The PDK used here is IHP SG13G2 with a modified .lib file: the timing, capacitance and power values were changed, while the .lef, .gds and wire RC files are unchanged. All results below are for the modified .lib, and differ from what the original PDK gives.

$ cat src/rtl/pipe_hazard_ctrl_if.sv
// Hazard/event bundle between the pipeline stages and the hazard controller.
// Requests flow from the pipeline (master) to the controller (slave); the
// controller returns per-stage stall/flush vectors, PC redirect and perf counters.
interface pipe_hazard_ctrl_if #(
  parameter int NSTAGES = 5,
  parameter int XLEN    = 32,
  parameter int CNT_W   = 32
);
  // requests from ID / EXE / MEM
  logic               loaduse_hazard_i;
  logic               branch_taken_i;
  logic [XLEN-1:0]    branch_target_i;
  logic               exe_busy_i;
  logic               mem_req_i;
  logic               mem_ready_i;
  // controls back to the pipeline registers and PC
  logic [NSTAGES-1:0] stall_o;
  logic [NSTAGES-1:0] flush_o;
  logic               redirect_o;
  logic [XLEN-1:0]    redirect_pc_o;
  logic [CNT_W-1:0]   stall_cnt_o;
  logic [CNT_W-1:0]   flush_cnt_o;

  modport master (
    output loaduse_hazard_i, branch_taken_i, branch_target_i,
           exe_busy_i, mem_req_i, mem_ready_i,
    input  stall_o, flush_o, redirect_o, redirect_pc_o,
           stall_cnt_o, flush_cnt_o
  );

  modport slave (
    input  loaduse_hazard_i, branch_taken_i, branch_target_i,
           exe_busy_i, mem_req_i, mem_ready_i,
    output stall_o, flush_o, redirect_o, redirect_pc_o,
           stall_cnt_o, flush_cnt_o
  );
endinterface

$ cat src/rtl/pipe_hazard_ctrl.sv
// Pipeline hazard controller: prioritised mem-wait / exe-busy / redirect / load-use
// stall+flush generation, wrong-path fetch shadow flush, and stall/flush perf counters.
// Ports: clk_i, rst_i (sync, active-high), hz = slave side of pipe_hazard_ctrl_if.
// Outputs are combinational (zero latency); FSM, shadow counter and counters update on clk_i.
module pipe_hazard_ctrl #(
  parameter int NSTAGES   = 5,
  parameter int ID_STAGE  = 1,
  parameter int EXE_STAGE = 2,
  parameter int MEM_STAGE = 3,
  parameter int XLEN      = 32,
  parameter int MEM_WAIT  = 0,
  parameter int FETCH_LAT = 1,
  parameter int CNT_W     = 32
) (
  input  logic             clk_i,
  input  logic             rst_i,
  pipe_hazard_ctrl_if.slave hz
);

  typedef enum logic {RUN, MWAIT} state_e;

  // wait counter preload: the RUN cycle that detects the access already counts as one wait
  localparam logic [3:0] WCNT_LOAD  = (MEM_WAIT > 0) ? 4'(MEM_WAIT - 1) : 4'd0;
  localparam logic [1:0] SHCNT_LOAD = 2'(FETCH_LAT);

  state_e             state_q, state_d;
  logic [3:0]         wcnt_q, wcnt_d;
  logic [1:0]         shcnt_q, shcnt_d;
  logic [CNT_W-1:0]   stall_cnt_q, stall_cnt_d;
  logic [CNT_W-1:0]   flush_cnt_q, flush_cnt_d;

  logic               memstall;
  logic               exestall;
  logic               redirect;
  logic               loaduse;
  logic [NSTAGES-1:0] stall;
  logic [NSTAGES-1:0] flush;

  always_comb begin
    state_d     = state_q;
    wcnt_d      = wcnt_q;
    shcnt_d     = shcnt_q;
    stall_cnt_d = stall_cnt_q;
    flush_cnt_d = flush_cnt_q;
    stall       = '0;
    flush       = '0;

    // mem stall: a fresh access in RUN, or an outstanding one in MWAIT
    if (state_q == RUN)
      memstall = hz.mem_req_i && ((MEM_WAIT > 0) || !hz.mem_ready_i);
    else
      memstall = (wcnt_q != 4'd0) || !hz.mem_ready_i;

    exestall = !memstall && hz.exe_busy_i;
    redirect = !memstall && !exestall && hz.branch_taken_i;
    loaduse  = !memstall && !exestall && !redirect && hz.loaduse_hazard_i;

    for (int k = 0; k < NSTAGES; k++) begin
      if (memstall) begin
        if (k <= MEM_STAGE)     stall[k] = 1'b1;
        if (k == MEM_STAGE + 1) flush[k] = 1'b1;
      end else if (exestall) begin
        if (k <= EXE_STAGE)     stall[k] = 1'b1;
        if (k == EXE_STAGE + 1) flush[k] = 1'b1;
      end else if (redirect) begin
        if (k < EXE_STAGE)      flush[k] = 1'b1;
      end else if (loaduse) begin
        if (k < ID_STAGE)       stall[k] = 1'b1;
        if (k == ID_STAGE)      flush[k] = 1'b1;
      end
    end

    // wrong-path fetch shadow: kill IF output while fetches issued before the
    // redirect drain; a held IF register keeps its wrong-path word, so hold shcnt
    if (redirect) begin
      shcnt_d = SHCNT_LOAD;
    end else if (shcnt_q != 2'd0 && !stall[0]) begin
      flush[0] = 1'b1;
      shcnt_d  = shcnt_q - 2'd1;
    end

    // memory wait FSM
    case (state_q)
      RUN: begin
        if (memstall) begin
          state_d = MWAIT;
          wcnt_d  = WCNT_LOAD;
        end
      end
      MWAIT: begin
        if (!memstall)
          state_d = RUN;
        else if (wcnt_q != 4'd0)
          wcnt_d = wcnt_q - 4'd1;
      end
      default: state_d = RUN;
    endcase

    if (stall[0]) stall_cnt_d = stall_cnt_q + CNT_W'(1);
    if (redirect) flush_cnt_d = flush_cnt_q + CNT_W'(1);
  end

  always_ff @(posedge clk_i) begin
    if (rst_i) begin
      state_q     <= RUN;
      wcnt_q      <= 4'd0;
      shcnt_q     <= 2'd0;
      stall_cnt_q <= '0;
      flush_cnt_q <= '0;
    end else begin
      state_q     <= state_d;
      wcnt_q      <= wcnt_d;
      shcnt_q     <= shcnt_d;
      stall_cnt_q <= stall_cnt_d;
      flush_cnt_q <= flush_cnt_d;
    end
  end

  // during reset every stage register loads a bubble and nothing holds
  assign hz.stall_o       = rst_i ? '0 : stall;
  assign hz.flush_o       = rst_i ? '1 : flush;
  assign hz.redirect_o    = rst_i ? 1'b0 : redirect;
  assign hz.redirect_pc_o = hz.branch_target_i;
  assign hz.stall_cnt_o   = stall_cnt_q;
  assign hz.flush_cnt_o   = flush_cnt_q;

endmodule

$ cat src/flat_wrapper.sv
// flat-port wrapper written by rule: the top's interface ports become plain ports
module pipe_hazard_ctrl_flat 
#(
  parameter int NSTAGES   = 5,
  parameter int ID_STAGE  = 1,
  parameter int EXE_STAGE = 2,
  parameter int MEM_STAGE = 3,
  parameter int XLEN      = 32,
  parameter int MEM_WAIT  = 0,
  parameter int FETCH_LAT = 1,
  parameter int CNT_W     = 32
)
  (clk_i, rst_i, hz_loaduse_hazard_i, hz_branch_taken_i, hz_branch_target_i, hz_exe_busy_i, hz_mem_req_i, hz_mem_ready_i, hz_stall_o, hz_flush_o, hz_redirect_o, hz_redirect_pc_o, hz_stall_cnt_o, hz_flush_cnt_o);
  pipe_hazard_ctrl_if #(.NSTAGES(NSTAGES), .XLEN(XLEN), .CNT_W(CNT_W)) hz_i ();
  input  logic clk_i;
  input  logic rst_i;
  input wire logic [$bits(hz_i.loaduse_hazard_i)-1:0] hz_loaduse_hazard_i;
  input wire logic [$bits(hz_i.branch_taken_i)-1:0] hz_branch_taken_i;
  input wire logic [$bits(hz_i.branch_target_i)-1:0] hz_branch_target_i;
  input wire logic [$bits(hz_i.exe_busy_i)-1:0] hz_exe_busy_i;
  input wire logic [$bits(hz_i.mem_req_i)-1:0] hz_mem_req_i;
  input wire logic [$bits(hz_i.mem_ready_i)-1:0] hz_mem_ready_i;
  output wire logic [$bits(hz_i.stall_o)-1:0] hz_stall_o;
  output wire logic [$bits(hz_i.flush_o)-1:0] hz_flush_o;
  output wire logic [$bits(hz_i.redirect_o)-1:0] hz_redirect_o;
  output wire logic [$bits(hz_i.redirect_pc_o)-1:0] hz_redirect_pc_o;
  output wire logic [$bits(hz_i.stall_cnt_o)-1:0] hz_stall_cnt_o;
  output wire logic [$bits(hz_i.flush_cnt_o)-1:0] hz_flush_cnt_o;
  assign hz_i.loaduse_hazard_i = hz_loaduse_hazard_i;
  assign hz_i.branch_taken_i = hz_branch_taken_i;
  assign hz_i.branch_target_i = hz_branch_target_i;
  assign hz_i.exe_busy_i = hz_exe_busy_i;
  assign hz_i.mem_req_i = hz_mem_req_i;
  assign hz_i.mem_ready_i = hz_mem_ready_i;
  assign hz_stall_o = hz_i.stall_o;
  assign hz_flush_o = hz_i.flush_o;
  assign hz_redirect_o = hz_i.redirect_o;
  assign hz_redirect_pc_o = hz_i.redirect_pc_o;
  assign hz_stall_cnt_o = hz_i.stall_cnt_o;
  assign hz_flush_cnt_o = hz_i.flush_cnt_o;
  pipe_hazard_ctrl #(.NSTAGES(NSTAGES), .ID_STAGE(ID_STAGE), .EXE_STAGE(EXE_STAGE), .MEM_STAGE(MEM_STAGE), .XLEN(XLEN), .MEM_WAIT(MEM_WAIT), .FETCH_LAT(FETCH_LAT), .CNT_W(CNT_W)) u_core (.clk_i(clk_i), .rst_i(rst_i), .hz(hz_i));
endmodule
$ cat config.mk
export PLATFORM = ihp-sg13g2
export DESIGN_NAME = pipe_hazard_ctrl_flat
export DESIGN_NICKNAME = d
export VERILOG_FILES = /design/src/rtl/pipe_hazard_ctrl_if.sv /design/src/rtl/pipe_hazard_ctrl.sv /design/src/flat_wrapper.sv
export SDC_FILE = /design/constraint.sdc
export NUM_CORES = 1
export LEC_CHECK = 0
export ABC_AREA = 1
export BUFFER_PORTS_ARGS = -buffer_cell sg13g2_buf_2
export CAP_MARGIN = 15
export CORE_MARGIN = 20
export CORE_UTILIZATION = 28
export CTS_BUF_LIST = sg13g2_buf_4 sg13g2_buf_8
export DETAILED_ROUTE_END_ITERATION = 12
export LIB_FILES = /design/modified/sg13g2_stdcell_typ_1p20V_25C.lib
export PLACE_DENSITY_LB_ADDON = 0.12
export SKIP_LAST_GASP = 1
export SYNTH_ARGS = -nofsm -noshare
export SYNTH_HDL_FRONTEND = slang
export SYNTH_SLANG_ARGS = --single-unit
export TNS_END_PERCENT = 10
$ cat constraint.sdc
create_clock -name clk_i -period 4.5 [get_ports clk_i]
set_input_delay 0.675 -clock clk_i [delete_from_list [all_inputs] [get_ports clk_i]]
set_output_delay 0.675 -clock clk_i [all_outputs]
set_load 0.005 [all_outputs]
$ cat ihp-sg13g2_excerpts/config.mk
# Excerpt of ihp-sg13g2/config.mk
# The design's config.mk overrides what is set with ?=.
export DONT_USE_CELLS += \
sg13g2_lgcp_1 \
sg13g2_sighold \
sg13g2_slgcp_1 \
sg13g2_dfrbp_2
export CORE_MARGIN ?= 17.5
export PLACE_DENSITY ?= 0.65
export MIN_ROUTING_LAYER    ?= Metal2
export MAX_ROUTING_LAYER    ?= Metal5
$ cat ihp-sg13g2_excerpts/tech.lef
# Excerpt of ihp-sg13g2/lef/sg13g2_tech.lef
LAYER Metal2
  TYPE ROUTING ;
  DIRECTION VERTICAL ;
  PITCH 0.48 ;
  WIDTH 0.20 ;
END Metal2
LAYER Metal3
  TYPE ROUTING ;
  DIRECTION HORIZONTAL ;
  PITCH 0.42 ;
  WIDTH 0.20 ;
END Metal3
LAYER Metal4
  TYPE ROUTING ;
  DIRECTION VERTICAL ;
  PITCH 0.48 ;
  WIDTH 0.20 ;
END Metal4
LAYER Metal5
  TYPE ROUTING ;
  DIRECTION HORIZONTAL ;
  PITCH 0.42 ;
  WIDTH 0.20 ;
END Metal5
# Excerpt of ihp-sg13g2/lef/sg13g2_stdcell.lef
SITE CoreSite
  CLASS CORE ;
  SIZE 0.48 BY 3.78 ;
END CoreSite
$ cat ihp-sg13g2_excerpts/setRC.tcl
# Excerpt of ihp-sg13g2/setRC.tcl
# Resistance in kohm and capacitance in pF, per um of wire. Final timing uses extracted values instead.
set_layer_rc -layer Metal2 -resistance 2.53519E-03 -capacitance 1.69121E-04
set_layer_rc -layer Metal3 -resistance 1.54329E-03 -capacitance 1.82832E-04
set_layer_rc -layer Metal4 -resistance 6.31424E-04 -capacitance 1.66454E-04
set_layer_rc -layer Metal5 -resistance 6.84051E-04 -capacitance 8.57431E-05
set_wire_rc -signal -resistance 2.07259E-03 -capacitance 1.73072E-04
set_wire_rc -clock -resistance 2.48603E-03 -capacitance 1.44812E-04
$ cat ihp-sg13g2_excerpts/modified/cells.lib
/* modified .lib: these are not the original PDK's values */
/* An excerpt, not the whole library; the values are the modified ones that the flow read. It holds,
   for a selection of cell families, the type with the most total area after synthesis of the first
   run. Some cells of the worst setup path after layout of the first run are included. Some of that
   path's arcs have their delay table, with only the index points near the path's slews and loads.
   The other tables are samples, cut to their first index points. Other cells, attributes and tables
   are omitted. */
/* /design/modified/sg13g2_stdcell_typ_1p20V_25C.lib (modified) */
library (sg13g2_stdcell_typ_1p20V_25C) {
  delay_model : table_lookup;
  capacitive_load_unit (1,pf);
  leakage_power_unit : "1pW";
  time_unit : "1ns";
  voltage_unit : "1V";
  nom_voltage : 1.2;
  power_lut_template (POWER_7x7ds1) {
    variable_1 : input_transition_time;
    variable_2 : total_output_net_capacitance;
  }
  lu_table_template (TIMING_DELAY_7x7ds1) {
    variable_1 : input_net_transition;
    variable_2 : total_output_net_capacitance;
  }
  power_lut_template (passive_POWER_7x1ds1) {
    variable_1 : input_transition_time;
  }
  cell (sg13g2_a21oi_1) {
    area : 9.072;
    cell_leakage_power : 218.651;
    pin (Y) {
      direction : "output";
      function : "!((A1*A2)+B1)";
      max_capacitance : 0.3;
      timing () {
        related_pin : "A1";
        timing_sense : negative_unate;
        timing_type : combinational;
        cell_rise (TIMING_DELAY_7x7ds1) {
          index_1 ("0.0186, 0.0966");
          index_2 ("0.001, 0.0234");
          values ( \
            "0.0516012, 0.196573", \
            "0.0799126, 0.232278" \
          );
        }
      }
    }
    pin (A1) {
      direction : "input";
      capacitance : 0.00244128;
      rise_capacitance : 0.0024186;
      fall_capacitance : 0.00246396;
    }
    pin (A2) {
      direction : "input";
      capacitance : 0.00247009;
      rise_capacitance : 0.00250761;
      fall_capacitance : 0.00243256;
    }
    pin (B1) {
      direction : "input";
      capacitance : 0.00233141;
      rise_capacitance : 0.00238853;
      fall_capacitance : 0.00227431;
    }
  }
  cell (sg13g2_and2_1) {
    area : 9.072;
    cell_leakage_power : 320.631;
    pin (X) {
      direction : "output";
      function : "(A*B)";
      max_capacitance : 0.3;
      timing () {
        related_pin : "A";
        timing_sense : positive_unate;
        timing_type : combinational;
        cell_rise (TIMING_DELAY_7x7ds1) {
          index_1 ("0.0186, 0.0966");
          index_2 ("0.001, 0.0234");
          values ( \
            "0.0490601, 0.0999607", \
            "0.0728805, 0.124501" \
          );
        }
      }
    }
    pin (A) {
      direction : "input";
      capacitance : 0.00292394;
      rise_capacitance : 0.00292603;
      fall_capacitance : 0.00292185;
    }
    pin (B) {
      direction : "input";
      capacitance : 0.00291654;
      rise_capacitance : 0.00297792;
      fall_capacitance : 0.00285515;
    }
  }
  cell (sg13g2_buf_1) {
    area : 7.2576;
    cell_leakage_power : 198.571;
    pin (X) {
      direction : "output";
      function : "A";
      max_capacitance : 0.3;
    }
    pin (A) {
      direction : "input";
      capacitance : 0.00210495;
      rise_capacitance : 0.00213224;
      fall_capacitance : 0.00207767;
    }
  }
  cell (sg13g2_buf_2) {
    area : 9.072;
    pin (X) {
      direction : "output";
      function : "A";
      max_capacitance : 0.6;
      timing () {
        related_pin : "A";
        timing_sense : positive_unate;
        timing_type : combinational;
        cell_rise (TIMING_DELAY_7x7ds1) {
          index_1 ("0.0186, 0.0966, 0.174");
          index_2 ("0.001, 0.0468");
          values ( \
            "0.0493401, 0.111058", \
            "0.0822874, 0.144956", \
            "0.103605, 0.167578" \
          );
        }
        cell_fall (TIMING_DELAY_7x7ds1) {
          index_1 ("0.0186, 0.0966, 0.174");
          index_2 ("0.001, 0.0468");
          values ( \
            "0.053722, 0.10786", \
            "0.0856493, 0.140931", \
            "0.10664, 0.163598" \
          );
        }
      }
    }
    pin (A) {
      direction : "input";
      capacitance : 0.00243591;
      rise_capacitance : 0.00247659;
      fall_capacitance : 0.00239523;
    }
  }
  cell (sg13g2_dfrbpq_1) {
    area : 48.9888;
    cell_leakage_power : 678.986;
    pin (Q) {
      direction : "output";
      function : "IQ";
      max_capacitance : 0.3;
      timing () {
        related_pin : "CLK";
        timing_sense : non_unate;
        timing_type : rising_edge;
        cell_rise (TIMING_DELAY_7x7ds1) {
          index_1 ("0.0186, 0.0966, 0.174");
          index_2 ("0.001, 0.0234, 0.039");
          values ( \
            "0.128176, 0.181676, 0.217195", \
            "0.158984, 0.212956, 0.24857", \
            "0.180033, 0.233905, 0.26951" \
          );
        }
      }
    }
    pin (CLK) {
      direction : "input";
      capacitance : 0.00310204;
      rise_capacitance : 0.00332567;
      fall_capacitance : 0.00284114;
      internal_power () {
        rise_power (passive_POWER_7x1ds1) {
          index_1 ("0.0186, 0.0966");
          values ( \
            "0.0108259, 0.0104473" \
          );
        }
      }
    }
    pin (D) {
      direction : "input";
      capacitance : 0.00158997;
      rise_capacitance : 0.00157867;
      fall_capacitance : 0.00160129;
    }
    pin (RESET_B) {
      direction : "input";
      capacitance : 0.00569706;
      rise_capacitance : 0.00570818;
      fall_capacitance : 0.00568779;
    }
    ff (IQ,IQN) {
      clear : "RESET_B'";
      clocked_on : "CLK";
      next_state : "D";
    }
  }
  cell (sg13g2_inv_1) {
    area : 5.4432;
    cell_leakage_power : 153.098;
    pin (Y) {
      direction : "output";
      function : "!(A)";
      max_capacitance : 0.3;
      timing () {
        related_pin : "A";
        timing_sense : negative_unate;
        timing_type : combinational;
        cell_rise (TIMING_DELAY_7x7ds1) {
          index_1 ("0.0186, 0.0966, 0.174");
          index_2 ("0.039, 0.0648");
          values ( \
            "0.0820077, 0.12769", \
            "0.110299, 0.156129", \
            "0.135192, 0.18301" \
          );
        }
      }
    }
    pin (A) {
      direction : "input";
      capacitance : 0.00249468;
      rise_capacitance : 0.0025397;
      fall_capacitance : 0.00244967;
    }
  }
  cell (sg13g2_mux2_1) {
    area : 18.144;
    cell_leakage_power : 564.116;
    pin (X) {
      direction : "output";
      function : "(!S*A0)+(S*A1)";
      max_capacitance : 0.3;
      timing () {
        related_pin : "A0";
        timing_sense : positive_unate;
        timing_type : combinational;
        cell_rise (TIMING_DELAY_7x7ds1) {
          index_1 ("0.0186, 0.0966, 0.174");
          index_2 ("0.001, 0.0234");
          values ( \
            "0.0583219, 0.110455", \
            "0.0845385, 0.136917", \
            "0.102379, 0.155416" \
          );
        }
      }
    }
    pin (A0) {
      direction : "input";
      capacitance : 0.00230786;
      rise_capacitance : 0.0023431;
      fall_capacitance : 0.00227261;
    }
    pin (A1) {
      direction : "input";
      capacitance : 0.00239423;
      rise_capacitance : 0.00242933;
      fall_capacitance : 0.00235913;
    }
    pin (S) {
      direction : "input";
      capacitance : 0.00419176;
      rise_capacitance : 0.00423017;
      fall_capacitance : 0.00415334;
    }
  }
  cell (sg13g2_nand2_1) {
    area : 7.2576;
    cell_leakage_power : 108.869;
    pin (Y) {
      direction : "output";
      function : "!(A*B)";
      max_capacitance : 0.3;
      timing () {
        related_pin : "B";
        timing_sense : negative_unate;
        timing_type : combinational;
        cell_fall (TIMING_DELAY_7x7ds1) {
          index_1 ("0.0186, 0.0966, 0.174");
          index_2 ("0.001, 0.0234");
          values ( \
            "0.0269969, 0.0986948", \
            "0.0459647, 0.127096", \
            "0.0569578, 0.151196" \
          );
        }
      }
      internal_power () {
        related_pin : "B";
        rise_power (POWER_7x7ds1) {
          index_1 ("0.0186, 0.0966, 0.174");
          index_2 ("0.001, 0.0234");
          values ( \
            "0.00113171, 0.00121731", \
            "0.0010432, 0.00113833", \
            "0.0011107, 0.00110255" \
          );
        }
      }
    }
    pin (A) {
      direction : "input";
      capacitance : 0.00320338;
      rise_capacitance : 0.00324968;
      fall_capacitance : 0.00315708;
    }
    pin (B) {
      direction : "input";
      capacitance : 0.00330571;
      rise_capacitance : 0.00343659;
      fall_capacitance : 0.00317482;
    }
  }
  cell (sg13g2_nand2_2) {
    area : 10.8864;
    pin (Y) {
      direction : "output";
      function : "!(A*B)";
      max_capacitance : 0.6;
      timing () {
        related_pin : "A";
        timing_sense : negative_unate;
        timing_type : combinational;
        cell_fall (TIMING_DELAY_7x7ds1) {
          index_1 ("0.0186, 0.0966");
          index_2 ("0.001, 0.0468");
          values ( \
            "0.0213744, 0.098935", \
            "0.0374714, 0.130811" \
          );
        }
      }
    }
    pin (A) {
      direction : "input";
      capacitance : 0.0062067;
      rise_capacitance : 0.00630948;
      fall_capacitance : 0.00610392;
    }
    pin (B) {
      direction : "input";
      capacitance : 0.00634157;
      rise_capacitance : 0.00660706;
      fall_capacitance : 0.00607608;
    }
  }
  cell (sg13g2_nor2_1) {
    area : 7.2576;
    cell_leakage_power : 163.359;
    pin (Y) {
      direction : "output";
      function : "!(A+B)";
      max_capacitance : 0.3;
      internal_power () {
        related_pin : "B";
        rise_power (POWER_7x7ds1) {
          index_1 ("0.0186, 0.0966");
          index_2 ("0.001, 0.0234, 0.039");
          values ( \
            "0.00171762, 0.00203889, 0.00204082", \
            "0.00165348, 0.00184412, 0.00187143" \
          );
        }
      }
    }
    pin (A) {
      direction : "input";
      capacitance : 0.00337515;
      rise_capacitance : 0.00334352;
      fall_capacitance : 0.00340679;
    }
    pin (B) {
      direction : "input";
      capacitance : 0.00324016;
      rise_capacitance : 0.00332197;
      fall_capacitance : 0.00315833;
    }
  }
  cell (sg13g2_nor2_2) {
    area : 10.8864;
    pin (Y) {
      direction : "output";
      function : "!(A+B)";
      max_capacitance : 0.3;
      timing () {
        related_pin : "B";
        timing_sense : negative_unate;
        timing_type : combinational;
        cell_rise (TIMING_DELAY_7x7ds1) {
          index_1 ("0.0186, 0.0966, 0.174");
          index_2 ("0.001, 0.0234");
          values ( \
            "0.0226745, 0.0725016", \
            "0.037657, 0.0972667", \
            "0.0453666, 0.117977" \
          );
        }
      }
    }
    pin (A) {
      direction : "input";
      capacitance : 0.00644169;
      rise_capacitance : 0.00639094;
      fall_capacitance : 0.00649243;
    }
    pin (B) {
      direction : "input";
      capacitance : 0.0062208;
      rise_capacitance : 0.00638374;
      fall_capacitance : 0.00605784;
    }
  }
  cell (sg13g2_o21ai_1) {
    area : 9.072;
    cell_leakage_power : 290.006;
    pin (Y) {
      direction : "output";
      function : "!((A1+A2)*B1)";
      max_capacitance : 0.3;
      timing () {
        related_pin : "A2";
        timing_sense : negative_unate;
        timing_type : combinational;
        cell_rise (TIMING_DELAY_7x7ds1) {
          index_1 ("0.0186, 0.0966, 0.174");
          index_2 ("0.001, 0.0234, 0.039");
          values ( \
            "0.0409387, 0.151455, 0.226615", \
            "0.0615282, 0.176394, 0.251801", \
            "0.0759794, 0.200757, 0.27647" \
          );
        }
      }
    }
    pin (A1) {
      direction : "input";
      capacitance : 0.00266352;
      rise_capacitance : 0.0027367;
      fall_capacitance : 0.00259035;
    }
    pin (A2) {
      direction : "input";
      capacitance : 0.00263907;
      rise_capacitance : 0.00278676;
      fall_capacitance : 0.00249139;
    }
    pin (B1) {
      direction : "input";
      capacitance : 0.00253561;
      rise_capacitance : 0.0026067;
      fall_capacitance : 0.00246452;
    }
  }
  cell (sg13g2_or4_1) {
    area : 14.5152;
    cell_leakage_power : 214.709;
    pin (X) {
      direction : "output";
      function : "(A+B+C+D)";
      max_capacitance : 0.3;
      timing () {
        related_pin : "A";
        timing_sense : positive_unate;
        timing_type : combinational;
        cell_rise (TIMING_DELAY_7x7ds1) {
          index_1 ("0.0186, 0.0966");
          index_2 ("0.001, 0.0234, 0.039");
          values ( \
            "0.0506625, 0.102893, 0.136032", \
            "0.0829725, 0.135089, 0.168238" \
          );
        }
      }
    }
    pin (A) {
      direction : "input";
      capacitance : 0.00227731;
      rise_capacitance : 0.0022889;
      fall_capacitance : 0.00226572;
    }
    pin (B) {
      direction : "input";
      capacitance : 0.00219749;
      rise_capacitance : 0.00222838;
      fall_capacitance : 0.00216661;
    }
    pin (C) {
      direction : "input";
      capacitance : 0.00216866;
      rise_capacitance : 0.00221353;
      fall_capacitance : 0.00212381;
    }
    pin (D) {
      direction : "input";
      capacitance : 0.00209642;
      rise_capacitance : 0.00218818;
      fall_capacitance : 0.00200465;
    }
  }
  cell (sg13g2_tiehi) {
    area : 7.2576;
    cell_leakage_power : 83.6152;
    pin (L_HI) {
      direction : "output";
      function : "1";
    }
  }
  cell (sg13g2_xnor2_1) {
    area : 14.5152;
    cell_leakage_power : 397.325;
    pin (Y) {
      direction : "output";
      function : "!(A^B)";
      max_capacitance : 0.3;
      timing () {
        related_pin : "A";
        timing_sense : non_unate;
        timing_type : combinational;
        cell_rise (TIMING_DELAY_7x7ds1) {
          index_1 ("0.0186, 0.0966, 0.174");
          index_2 ("0.001, 0.0234, 0.039");
          values ( \
            "0.0326377, 0.111849, 0.165808", \
            "0.0491627, 0.13115, 0.185327", \
            "0.0594283, 0.14782, 0.202466" \
          );
        }
      }
    }
    pin (A) {
      direction : "input";
      capacitance : 0.00573423;
      rise_capacitance : 0.00576808;
      fall_capacitance : 0.00570037;
    }
    pin (B) {
      direction : "input";
      capacitance : 0.00519008;
      rise_capacitance : 0.0052118;
      fall_capacitance : 0.00516835;
    }
  }
}
The following results are with the modified .lib, not the original.
---- Cells and area after synthesis of the first run, for the excerpt's cell types ----
instances and area
  cell type         number  total area (um2)
  dfrbpq_1          71      3,478.2
  nor2_1            82      595.1
  nand2_1           45      326.6
  buf_1             44      319.3
  inv_1             51      277.6
  a21oi_1           15      136.1
  o21ai_1           15      136.1
  xnor2_1           7       101.6
  nand2_2           8       87.1
  nor2_2            5       54.4
  and2_1            5       45.4
  mux2_1            1       18.1
  or4_1             1       14.5
  tiehi             1       7.3
  other types (12)  95      925.3
  all cells         446     6,522.7

---- Worst setup path after layout of the first run, arc by arc ----
Extracted parasitics: loads include the wires, and delays are computed at the effective capacitance, not at the whole load.
launch
  kind .................................... input-to-output
  input arrival ........................... 0.6750 ns
arcs
  cell type  arc      transitions   input wire delay (ns)  slew at the input (ns)  output load (pF)  arc delay (ns)  output arrival (ns)
  buf_2      A to X   fall to fall  0.0000                 0.0001                  0.0036            0.0492          0.7242
  o21ai_1    A2 to Y  fall to rise  0.0000                 0.0165                  0.0075            0.0726          0.7968
  nand2_1    B to Y   rise to fall  0.0000                 0.0758                  0.0100            0.0723          0.8692
  nor2_2     B to Y   fall to rise  0.0001                 0.0617                  0.0195            0.0766          0.9458
  nand2_2    A to Y   rise to fall  0.0002                 0.0733                  0.0265            0.0815          1.0275
  inv_1      A to Y   fall to rise  0.0004                 0.0733                  0.0417            0.1063          1.1343
  nor2_1     B to Y   rise to fall  0.0003                 0.1118                  0.0229            0.0909          1.2255
  nand2b_1   B to Y   fall to rise  0.0003                 0.0783                  0.0036            0.0424          1.2682
  buf_2      A to X   rise to rise  0.0000                 0.0312                  0.0108            0.0678          1.3360
end of the path
  data arrival time ....................... 1.3362 ns
  required time ........................... 3.8250 ns
  slack ................................... 2.4888 ns

The following results are with the modified .lib, not the original.
==> flow_results.org, run 1 <==
** Power
- Reg power frac :: 65.1%
- Share of power burned in combinational logic :: 2.7%
- Pwr dens :: around 160 nW/µm²
- The clock network is responsible for 32.2% of the overall power.
- Summed over all cells, the static leakage comes to 1350 nW.
- Net switching is 16.4% of the power.
- Switching power of the nets :: 0.213 mW
- Internal power consumption :: 1.08 mW
- Peak supply drop :: roughly 2.1 mV

** Yosys
- Number of warnings printed during yosys synthesis :: 1
- Yosys attributes the largest share of cell area to dfrbpq_1 (53%), nor2_1 (9.1%), nor3_1 (7.0%).
- Of all cell types, the one taking the most synthesized area is dfrbpq_1.
- Cell with the most instances after synthesis :: nor2_1
- Mapped Cells :: 446
- Summed instance area of the synthesized netlist :: 6520 µm²
- Unique cell type count in the Yosys netlist :: 26
- After synthesis, the most frequently instantiated cells are nor2_1 (82), dfrbpq_1 (71), inv_1 (51), nor3_1 (50), nand2_1 (45).
- Flops & latches, synth :: 71
- The most used flip-flop cell after synthesis is dfrbpq_1.
- Top-area cell type share of the netlist area :: a little over half
- For this run, the register share of the synthesized area comes to 53.3%.
- A synthesized cell averages roughly 15 µm².

** Timing
- Final sum of negative setup slack :: 0 ps
- RSZ-0062 raised after global routing :: no
- Dividing the final minimum period by the clock period gives 44.7%.
- Clock skew on the completed layout was measured at 3.04 ps.
- Post-layout min period :: 2010 ps
- The number of max-fanout violations in the final report came to 1.
- The final hold violation count was 0.
- Across all hold checks on the routed design, the worst slack comes to 231 ps.
- Derived from the worst setup path, the maximum achievable clock frequency is ~500 MHz.
- Remaining max-slew budget at the tightest pin :: 91.8%
- Setup violations remaining at the end of the flow were counted as 0.
- Pins Over Slew Limit :: 0
- For the pin with the worst max-slew slack, the measured transition is 206 ps.

** Routing
- Using the TritonRoute via totals, the vias-per-cell ratio works out to just under 5.
- First-pass DRT Iterations :: 4
- Final wirelength :: ~12 mm
- DRC violation count after routing :: 0
- Detail Route Metal4 WL :: 118 µm
- Initial DRC count :: 87
- Metal2 wire length :: 6.30 mm
- Amount of wire on Metal3 after detailed routing :: 5.81 mm
- Overall via count from detail_route :: ~3000
- In this run the remaining antenna-violating nets after routing total 0.
- After detailed routing, the average wire length per cell comes to 20.7 µm.

** Layout
- The area growth from synthesis to layout is 23.6%.
- Layout cell share with drive strength beyond 1 :: a little over a fifth
- The net count of the finished layout is 623.
- 0 antenna diodes ended up in the layout.
- Fill cell count :: approximately 1500
- After routing the design area is between 8000 and 9000 µm².

** Floorplan
- In this run the horizontal extent of the chip is 193 µm.
- Row generation in the floorplan step produced 39 rows.
- Die height :: slightly below 200 µm
- Die Area :: roughly 37000 µm²
- Initial Utilization :: 29.1%
- Tap insertion was completed with 0 tapcells.
- Floorplan core area :: 22400 µm²
- I/O pin count :: between 100 and 150

** Place
- Detailed placement finished with a half-perimeter wire length of ~9.7 mm.
- Buffers placed on the I/O ports in this run total 80.
- Placed cell area :: between 7000 and 8000 µm²
- Routability-driven placement finished with a final weighted congestion of 0.505.

** Clock network
- CTS tree :: done
- CTS clock-pin slew for the worst setup and hold paths :: around 20 ps
- In this run the clock root is driven by a buf_8.
- Hold repair after CTS inserted 0 buffers.
- Counting every sink on the clock net gives 71.
- Clock latency reported for the late side of the worst-skew pair :: 190 ps
- CTS H-tree lvls :: 4
- Clock tree buffer depth :: 2
- Post-CTS setup repair buffer count :: 0
- In this run, CTS created clock tree buffers numbering 17.
- Gates resized during post-CTS repair numbered 0.

** Hold path
- The worst hold path terminates at u_core.shcnt_q[1].
- Start point of the worst min-delay path :: u_core.shcnt_q[1]
- Along the worst hold path, the cell count comes to 2.
- In this run the worst hold path is classified as reg -> reg.

** GRT
- Entering global routing, the biggest net connects 17 pins.
- The total overflow left after global routing is 0.
- Number of global-route vias before repair :: 3014
- Global-route wire length before repair :: 19.0 mm
- Tot GR Track Use :: 4.64%
- Initial antenna violation count :: 0

** Critical path
- STA classifies the critical path endpoint as an output pin.
- In this run the worst path has a maximum fanout of 8.
- The worst register-to-register path has a depth of 19.
- Category of the worst setup path launch point :: input port
- Worst R2R Setup Slack :: 2900 ps
- Category of the most critical setup path :: in -> out
- FF-to-FF End :: u_core.hz.stall_cnt_o[31]
- The startpoint identified for the worst register-to-register timing path is u_core.wcnt_q[1].
- Data on the critical path is required at its endpoint by 3830 ps.
- Data on the critical path arrives at its endpoint at ~1300 ps.

** Job
- Max-cap check violation count :: 0

** Run status
- The final reports fail on max-fanout violations.
- The flow ran to the end, but the final reports show violations.
[layout make-up]
type	count	area, µm²	area share, %
tie cells	72	523	6.48
inverters	51	278	3.44
multi-input cells	278	2430	30.2
flip-flops and latches	71	3480	43.1
clock buffers	26	532	6.59
repair buffers	93	820	10.2
[registers in the layout, indices dropped and copies added, names as in the netlist]
name and flops:
u_core.hz.stall_cnt_o 32, u_core.state_q 1, u_core.shcnt_q 2, u_core.wcnt_q 4
u_core.hz.flush_cnt_o 32
[power groups by stage]
| stage | Sequential [mW] | Combinational, mW | Clock [mW] |
|---|---|---|---|
| floorplan | 0.851 | 0.0271 | 0 |
| global placement | 0.852 | 0.0355 | 0 |
| detailed placement | 0.852 | 0.0353 | 0 |
| CTS | 0.845 | 0.0355 | 0.437 |
| global route | 0.844 | 0.0411 | 0.463 |
| finish | 0.845 | 0.0347 | 0.418 |
[worst max-delay path, cell delays in order]
cell	delay [ps]
buf_2	50
o21ai_1	70
nand2_1	70
nor2_2	80
nand2_2	80
inv_1	110
nor2_1	90
nand2b_1	40
buf_2	70
[cells by family (layout without fill, tap and decap cells)]
| group | Yosys count | in the layout | synth area share (%) |
|---|---|---|---|
| other | 2 | 72 | 0.223 |
| multiplexers | 1 | 1 | 0.278 |
| flip-flops | 71 | 71 | 53.3 |
| buffers and inverters | 95 | 170 | 9.15 |
| AND/OR/NAND/NOR | 235 | 235 | 30.3 |
| AO/OA/AOI/OAI | 32 | 32 | 4.53 |
| XOR/XNOR | 10 | 10 | 2.23 |
[per-layer routing]
metal	vias up	track usage, %	part of all wire (%)
Metal1	1653	-	-
Metal2	1239	10.6	52
Metal3	38	8.13	47
Metal4	0	0.121	0.96
Metal5	-	0	0
[stage by stage]
stage          utilization (%)  setup slack (ps)  total power, mW  std cells
3_5_place_dp              33.6              2360            0.887        565
6_report                  35.9              2490             1.30        591
5_1_grt                   35.9              2380             1.35        591
2_1_floorplan                -              2640            0.878        516
3_3_place_gp              33.6              2390            0.887        565
4_1_cts                   35.9              2450             1.32        591
[cell usage in the layout, fill, tap and decap left out, types with 2 or more instances in the layout]
cell,n
nor3_2,2
inv_1,51
nand2b_1,3
o21ai_1,15
buf_2,80
dfrbpq_1,71
buf_4,9
xor2_1,3
a21oi_1,15
and3_1,2
nor2b_1,14
nand2_2,8
nor2b_2,3
nor2_1,82
nor3_1,50
tiehi,71
nor2_2,5
nand4_1,6
nand3_1,9
xnor2_1,7
nand2_1,45
buf_1,13
and2_1,5
buf_8,17
[worst max-delay path by stage]
stage                              start                         to  slack [ps]
after floorplan             hz_mem_req_i  u_core.hz.flush_cnt_o[22]        2640
after global placement    hz_mem_ready_i  u_core.hz.stall_cnt_o[31]        2390
after detailed placement  hz_mem_ready_i  u_core.hz.stall_cnt_o[31]        2360
after CTS                   hz_mem_req_i              hz_flush_o[0]        2450
after global routing        hz_mem_req_i              hz_flush_o[1]        2380
final                       hz_mem_req_i              hz_flush_o[0]        2490
Note: power is estimated with default switching activity, not from simulation.
==> run 2: changes to the inputs <==
==> constraint.sdc (replaced) <==
create_clock -name clk_i -period 2 [get_ports clk_i]
set_input_delay 0.3 -clock clk_i [delete_from_list [all_inputs] [get_ports clk_i]]
set_output_delay 0.3 -clock clk_i [all_outputs]
set_load 0.005 [all_outputs]
The following results are with the modified .lib, not the original.
==> run 2 against run 1 <==
The run still ends with max-fanout violations unresolved. Clock power up 120%. Clock-buffer cell count is the same. Via count is 1.4% lower. Hold slack worse by 8.3 ps. Wire length is 0.59% lower. Cell count is the same. Die area stayed put. Critical path type is now reg -> reg. First-iteration DRC count fell by 5.7%.
==> flow_results.org, run 2 (synthesized netlist as in run 1, its figures left out) <==
** Run status
- Outcome :: finished with violations (unchanged)
- Violations in the final reports: max-fanout violations (unchanged).

** Power
- Pwr dens :: 362 nW/µm² (was 161 nW/µm²)
- The net switching power is 0.480 mW (was 0.213 mW).
- Clock group share of total power :: 32.2% (about the same)
- The net switching share of the total power was 16.4% (about the same).
- Peak supply drop :: 5.07 mV (was 2.09 mV)
- Leakage dissipation :: 1340 nW (was 1350 nW)
- The final total power came to 2.92 mW (was 1.30 mW).
- The combinational power share was 2.7% (about the same).
- The sequential fraction of design power was 65.1% (about the same).
- Internal power consumption :: 2.44 mW (was 1.08 mW)

** Layout
- Net count, final :: 623 (unchanged)
- Diode insertion count for antenna repair :: 0 (unchanged)
- Most common cell after layout, fill and taps aside :: nor2_1 (unchanged)
- The fraction of layout cells with a size suffix above 1 was 21.0% (unchanged).
- Layout overhead on the synthesized area :: 23.6% (unchanged)
- The filler cell count in the final layout came to 1527 (was 1487).
- The combined area of the multi-input logic cells is 2430 µm² (unchanged).
- Commonest cells after routing, fill and taps aside :: nor2_1 (82), buf_2 (80), dfrbpq_1 (71), tiehi (71), inv_1 (51) (unchanged)
- The sequential cell area came to 3480 µm² (unchanged).

** Routing
- DRC violation count after routing :: 0 (unchanged)
- The routed via count divided by cell count came to 4.89 (was 4.96).
- The first-iteration detailed-routing DRC count was 82 (was 87).
- Post-detailed-route wirelength per cell :: 20.6 µm (was 20.7 µm)
- The via count was 2888 (was 2930).
- Remaining antenna violation count after routing :: 0 (unchanged)
- The routed wire length was 12.2 mm (about the same).
- First-pass DRT Iterations :: 4 (unchanged)

** Floorplan
- Initial Utilization :: 29.1% (unchanged)
- The die span in y was 193 µm (unchanged).
- The full die area was 37100 µm² (unchanged).
- Row count :: 39 (unchanged)
- I/O pin count :: 146 (unchanged)
- Inserted tap cell count :: 0 (unchanged)
- The core area is 22400 µm² (unchanged).
- The chip width was 193 µm (unchanged).

** Clock network
- Hold-fix buffer count after cts :: 0 (unchanged)
- The TritonCTS sink count came to 71 (unchanged).
- CTS tree :: done (unchanged)
- The clock-pin transition on the worst setup and hold timing paths came to 30 ps (was 20 ps).
- Number of resized instances in the post-cts repair step :: 0 (unchanged)
- Clock latency reported for the late side of the worst-skew pair :: 200 ps (was 190 ps)
- Clock tree buffer depth :: 2 (unchanged)
- The total number of H-tree levels came to 4 (unchanged).
- The number of buffers added for setup after CTS came to 0 (unchanged).
- Root Driver :: buf_8 (unchanged)
- Clock buffers created by TritonCTS :: 17 (unchanged)

** Timing
- Post-layout min period :: 1610 ps
- RSZ-0062 raised after global routing: no (unchanged).
- Hold violation total from the final report :: 0 (unchanged)
- Remaining max-slew budget at the tightest pin :: 91.4% (was 91.8%)
- Timing would allow up to ~620 MHz.
- Final critical-path share of the clock period :: 80.3%
- The pin slew with the least headroom to its limit was 215 ps (was 206 ps).
- The worst clock skew came to 7.44 ps (was 3.04 ps).
- Post-layout worst setup margin :: 394 ps (was 2490 ps)
- Pins over their fanout limit :: 1 (unchanged)
- The aggregate negative setup slack came to 0 ps (unchanged).
- Setup violation total in the final timing report :: 0 (unchanged)
- Pins Over Slew Limit :: 0 (unchanged)

** GRT
- Metal3 GRT Util :: 8.18% (was 8.13%)
- The layer with the highest usage was Metal2 (unchanged).
- GRT Metal2 Usage :: 10.7% (was 10.6%)
- Number of global-route vias before repair :: 3021 (was 3014)
- Metal4 track demand over resource in global routing :: 0.121% (unchanged)
- The overall overflow remaining after global route came to 0 (unchanged).
- Pin count of the biggest net entering global routing :: 17 (unchanged)
- The global-route wire length before repair came to 19.2 mm (was 19.0 mm).
- The combined global-route utilization of all metal layers came to 4.68% (was 4.64%).
- Initial antenna violation count :: 0 (unchanged)

** Job
- The max capacitance violation total came to 0 (unchanged).

** Hold path
- The number of stages on the worst hold path is 2 (unchanged).
- The type of the most critical hold path was reg -> reg (unchanged).

** Critical path
- Arrival @ worst endpoint :: 1710 ps (was 1340 ps)
- FF-to-FF End :: u_core.hz.flush_cnt_o[22] (was u_core.hz.stall_cnt_o[31])
- Endpoint kind of the worst setup timing path :: register (was output pin)
- The top fanout value on the critical path is 6 (was 8).
- Category of the worst setup path launch point :: register (was input port)
- The required arrival time at the worst endpoint came to 2100 ps (was 3830 ps).
- The destination of the critical timing path is u_core.hz.flush_cnt_o[22] (was hz_flush_o[0]).
- The setup slack of the most critical reg-to-reg path came to 390 ps (was 2900 ps).
- Startpoint of the most critical setup path :: u_core.wcnt_q[0] (was hz_mem_req_i)
- The depth of the worst register-to-register path came to 22 (was 19).
- Start of the worst register-to-register path :: u_core.wcnt_q[0] (was u_core.wcnt_q[1])
- Category of the most critical setup path :: reg -> reg (was in -> out)

** Place
- The final weighted congestion of routability-driven global placement was 0.506 (was 0.505).
- The number of input and output port buffers inserted is 80 (unchanged).
- Post-Place Worst Slack :: 274 ps (was 2360 ps)
- HPWL after DPL :: 9.74 mm (was 9.71 mm)
[run 2: stage by stage]
stage / cell area, µm² / hold slack, ps / util (%) / cells
after floorplan: 7030 / 209 / - / 516
after CTS: 8060 / 227 / 35.9 / 591
final: 8060 / 223 / 35.9 / 591
after detailed placement: 7530 / 221 / 33.6 / 565
after global placement: 7530 / 224 / 33.6 / 565
after global routing: 8060 / 241 / 35.9 / 591
[run 2: area by class of cell]
cell class	instances	share of cell area, %
clock buffer	26	6.59
timing repair buffer	93	10.2
inverter	51	3.44
multi-input combinational	278	30.2
tie	72	6.48
sequential	71	43.1
[run 2: power groups by stage]
| stage | clock network, mW | logic, mW | registers, mW |
|---|---|---|---|
| 5_1_grt | 1.04 | 0.0937 | 1.90 |
| 2_1_floorplan | 0 | 0.0609 | 1.91 |
| 4_1_cts | 0.979 | 0.0800 | 1.90 |
| 3_3_place_gp | 0 | 0.0792 | 1.92 |
| 3_5_place_dp | 0 | 0.0798 | 1.92 |
| 6_report | 0.940 | 0.0782 | 1.90 |
[run 2: worst min path at each step]
stage                           start           endpoint  slack, ps
floorplan           u_core.shcnt_q[1]  u_core.shcnt_q[1]        210
finish              u_core.shcnt_q[1]  u_core.shcnt_q[1]        220
global route        u_core.shcnt_q[1]  u_core.shcnt_q[1]        240
global placement    u_core.shcnt_q[1]  u_core.shcnt_q[1]        220
CTS                 u_core.shcnt_q[1]  u_core.shcnt_q[1]        230
detailed placement  u_core.shcnt_q[1]  u_core.shcnt_q[1]        220
[run 2: per-layer routing]
| metal | routed length [µm] | up-vias | part of all wire (%) |
|---|---|---|---|
| Metal1 | - | 1653 | - |
| Metal2 | 6340 | 1209 | 52 |
| Metal3 | 5740 | 26 | 47 |
| Metal4 | 74 | 0 | 0.61 |
| Metal5 | 0 | - | 0 |
[run 2: critical path, stage by stage, from the launching register on]
cell,delay (ps)
dfrbpq_1,160
nor3_2,80
inv_1,20
o21ai_1,100
nand2_1,80
nor2_2,80
nand2_2,100
nor3_2,100
nand2_2,60
nor2_2,60
nand2_2,50
nor2b_2,60
nand2_2,50
nor2_2,60
nand2_2,50
nor2_2,60
nand2_2,50
nor2b_2,60
nand2_2,50
nor2b_2,60
nand2_2,40
xor2_1,60
nor2_2,30
==> run 3: changes to the inputs <==
==> constraint.sdc (replaced) <==
create_clock -name clk_i -period 1.64 [get_ports clk_i]
set_input_delay 0.246 -clock clk_i [delete_from_list [all_inputs] [get_ports clk_i]]
set_output_delay 0.246 -clock clk_i [all_outputs]
set_load 0.005 [all_outputs]
The following results are with the modified .lib, not the original.
==> run 3 against run 2 <==
The run still ends with max-fanout violations unresolved. Cell count up 2.0%. Core utilization up 0.60 points. Maximum frequency up 3.7%. Largest cell class unchanged.
==> flow_results.org, run 3 (synthesized netlist as in run 1, its figures left out) <==
** Power
- Leakage dissipation :: 1330 nW (was 1340 nW)
- The largest vdd supply drop was 7.94 mV (was 5.07 mV).
- Pwr dens :: 435 nW/µm² (was 362 nW/µm²)
- The final total power was 3.57 mW (was 2.92 mW).

** Floorplan
- I/O pin count :: 146 (unchanged)
- Row count :: 39 (unchanged)
- Die height :: 193 µm (unchanged)
- Inserted tap cell count :: 0 (unchanged)
- Initial Utilization :: 29.1% (unchanged)
- Floorplan core area :: 22400 µm² (unchanged)
- The chip width came to 193 µm (unchanged).
- The full die area came to 37100 µm² (unchanged).

** Place
- Post-Place Worst Slack :: 24.2 ps (was 274 ps)
- Placed cell count :: 568 (was 565)
- The final weighted congestion of routability-driven global placement was 0.506 (about the same).
- The number of input and output port buffers inserted came to 80 (unchanged).
- HPWL after DPL :: 9.94 mm (was 9.74 mm)

** Timing
- The worst clock skew is 2.18 ps (was 7.44 ps).
- The minimum clock period after layout was 1550 ps (was 1610 ps).
- The final hold violation count came to 0 (unchanged).
- RSZ-0062 raised after global routing :: yes (was no)
- The aggregate negative setup slack was 0 ps (unchanged).
- The worst slack on hold paths came to 234 ps (was 223 ps).
- The final count of pins violating max slew was 0 (unchanged).
- The total setup violations reported at the end of the flow came to 0 (unchanged).
- Post-layout worst setup margin :: 92.3 ps (was 394 ps)
- Pins over their fanout limit :: 1 (unchanged)
- The fmax is 646 MHz (was 623 MHz).
- The pin slew with the least headroom to its limit came to 165 ps (was 215 ps).
- The worst max-slew margin expressed relative to the limit came to 93.4% (was 91.4%).
- The post-route fraction of the period consumed by the critical path is 94.4% (was 80.3%).

** Hold path
- The type of the most critical hold path was reg -> reg (unchanged).
- Worst hold stages :: 2 (unchanged)
- The end of the worst hold path is u_core.wcnt_q[3] (was u_core.shcnt_q[1]).
- The launch point of the worst hold path was u_core.wcnt_q[3] (was u_core.shcnt_q[1]).

** GRT
- The number of antenna violations at the first check in global routing was 0 (unchanged).
- The via count of the first global-routing pass was 3026 (was 3021).
- The overall overflow remaining after global route was 0 (unchanged).
- Pin count of the biggest net entering global routing :: 17 (unchanged)
- The global-route wire length before repair came to 19.2 mm (about the same).
- Tot GR Track Use :: 4.70% (was 4.68%)

** Layout
- The filler cell count in the final layout was 1512 (was 1527).
- Net count, final :: 635 (was 623)
- The final cell count without fillers came to 603 (was 591).
- Diode insertion count for antenna repair :: 0 (unchanged)
- The commonest non-fill, non-tap cell in the layout is nor2_1 (unchanged).
- Commonest cells after routing, fill and taps aside :: nor2_1 (82), buf_2 (80), tiehi (71) (was nor2_1 (82), buf_2 (80), dfrbpq_1 (71), tiehi (71), inv_1 (51))
- Layout cell share with drive strength beyond 1 :: 22.2% (was 21.0%)
- Layout overhead on the synthesized area :: 25.7% (was 23.6%)

** Critical path
- Endpoint kind of the worst setup timing path :: register (unchanged)
- The startpoint of the worst-slack reg-to-reg timing path is u_core.wcnt_q[0] (unchanged).
- Worst R2R Setup Slack :: 90 ps (was 390 ps)
- The worst flop-to-flop path endpoint was u_core.hz.flush_cnt_o[22] (unchanged).
- The top fanout value on the critical path came to 4 (was 6).
- The required arrival time at the worst endpoint is 1740 ps (was 2100 ps).
- Category of the worst setup path launch point :: register (unchanged)
- The depth of the worst register-to-register path is 22 (unchanged).
- Arrival @ worst endpoint :: 1650 ps (was 1710 ps)
- The worst setup path category is reg -> reg (unchanged).

** Routing
- DRC violation count after routing :: 0 (unchanged)
- The detailed-route wire length per cell was 20.8 µm (was 20.6 µm).
- Overall via count from detail_route :: 2946 (was 2888)
- Final wirelength :: 12.5 mm (was 12.2 mm)
- Vias per inst :: 4.89 (about the same)
- The number of antenna-violating nets in the routed design came to 0 (unchanged).
- First-pass DRT Iterations :: 4 (unchanged)
- Initial DRC count :: 72 (was 82)

** Job
- The max capacitance violation total is 0 (unchanged).

** Clock network
- CTS tree :: done (unchanged)
- CTS clock-pin slew for the worst setup and hold paths :: 30 ps (about the same)
- The TritonCTS sink count is 71 (unchanged).
- Clock buffers created by TritonCTS :: 17 (unchanged)
- Clock tree buffer depth :: 2 (unchanged)
- The hold-fix buffer count after cts came to 0 (unchanged).
- The clock insertion delay at the later pin of the skew report is 190 ps (was 200 ps).
- Root Driver :: buf_8 (unchanged)
- The total number of H-tree levels came to 4 (unchanged).

** Run status
- Outcome: finished with violations (unchanged).
- Violations in the final reports :: max-fanout violations (unchanged)
run 3: critical path, stage by stage (launching register included):
cell,delay [ps]
dfrbpq_2,160
nor3_2,80
inv_1,20
o21ai_1,110
nand2_2,60
nor2_2,80
nand2_2,60
nor3_2,100
nand2_2,60
nor2_2,70
nand2_2,50
nor2b_2,60
nand2_2,50
nor2_2,60
nand2_2,50
nor2_2,60
nand2_2,40
nor2b_2,60
nand2_2,50
nor2b_2,50
nand2_2,40
xor2_1,60
nor2_2,30
run 3: timing repair:
item	4_1_cts	5_1_grt
setup buffers	0	9
gates resized for setup	0	10
endpoints found under the setup margin	0	15
run 3: power breakdown:
| group | internal (mW) | switching [mW] | total (mW) |
|---|---|---|---|
| clock network | 0.637 | 0.512 | 1.15 |
| logic | 0.0236 | 0.0749 | 0.0986 |
| registers | 2.31 | 0.00535 | 2.32 |
| total | 2.97 | 0.592 | 3.57 |
run 3: cell type report:
class / instances / area (µm²) / area share, %
clock buffer: 26 / 532 / 6.49
inverter: 51 / 278 / 3.39
multi-input combinational: 278 / 2480 / 30.2
sequential: 71 / 3480 / 42.5
tie: 72 / 523 / 6.37
timing repair buffer: 105 / 907 / 11.1
run 3: metrics by stage:
stage	util, %	area [µm²]
2_1_floorplan	-	7030
4_1_cts	36.0	8080
6_report	36.5	8200
5_1_grt	36.5	8200
3_3_place_gp	33.7	7550
3_5_place_dp	33.7	7550
run 3: worst max path at each step:
stage                        startpoint                        end  cells after the start
5_1_grt                u_core.wcnt_q[2]  u_core.hz.stall_cnt_o[12]                     22
6_report               u_core.wcnt_q[0]  u_core.hz.flush_cnt_o[22]                     22
4_1_cts        u_core.hz.flush_cnt_o[1]  u_core.hz.flush_cnt_o[31]                     15
3_5_place_dp             hz_mem_ready_i  u_core.hz.stall_cnt_o[31]                     19
3_3_place_gp             hz_mem_ready_i  u_core.hz.stall_cnt_o[13]                     22
2_1_floorplan          u_core.wcnt_q[0]  u_core.hz.flush_cnt_o[22]                     22
run 3: layer usage:
metal,up-vias,track usage (%),wire length (µm)
Metal3,28,8.03,5840
Metal4,0,0.121,75
Metal1,1670,-,-
Metal2,1248,11.0,6620
Metal5,-,0,0
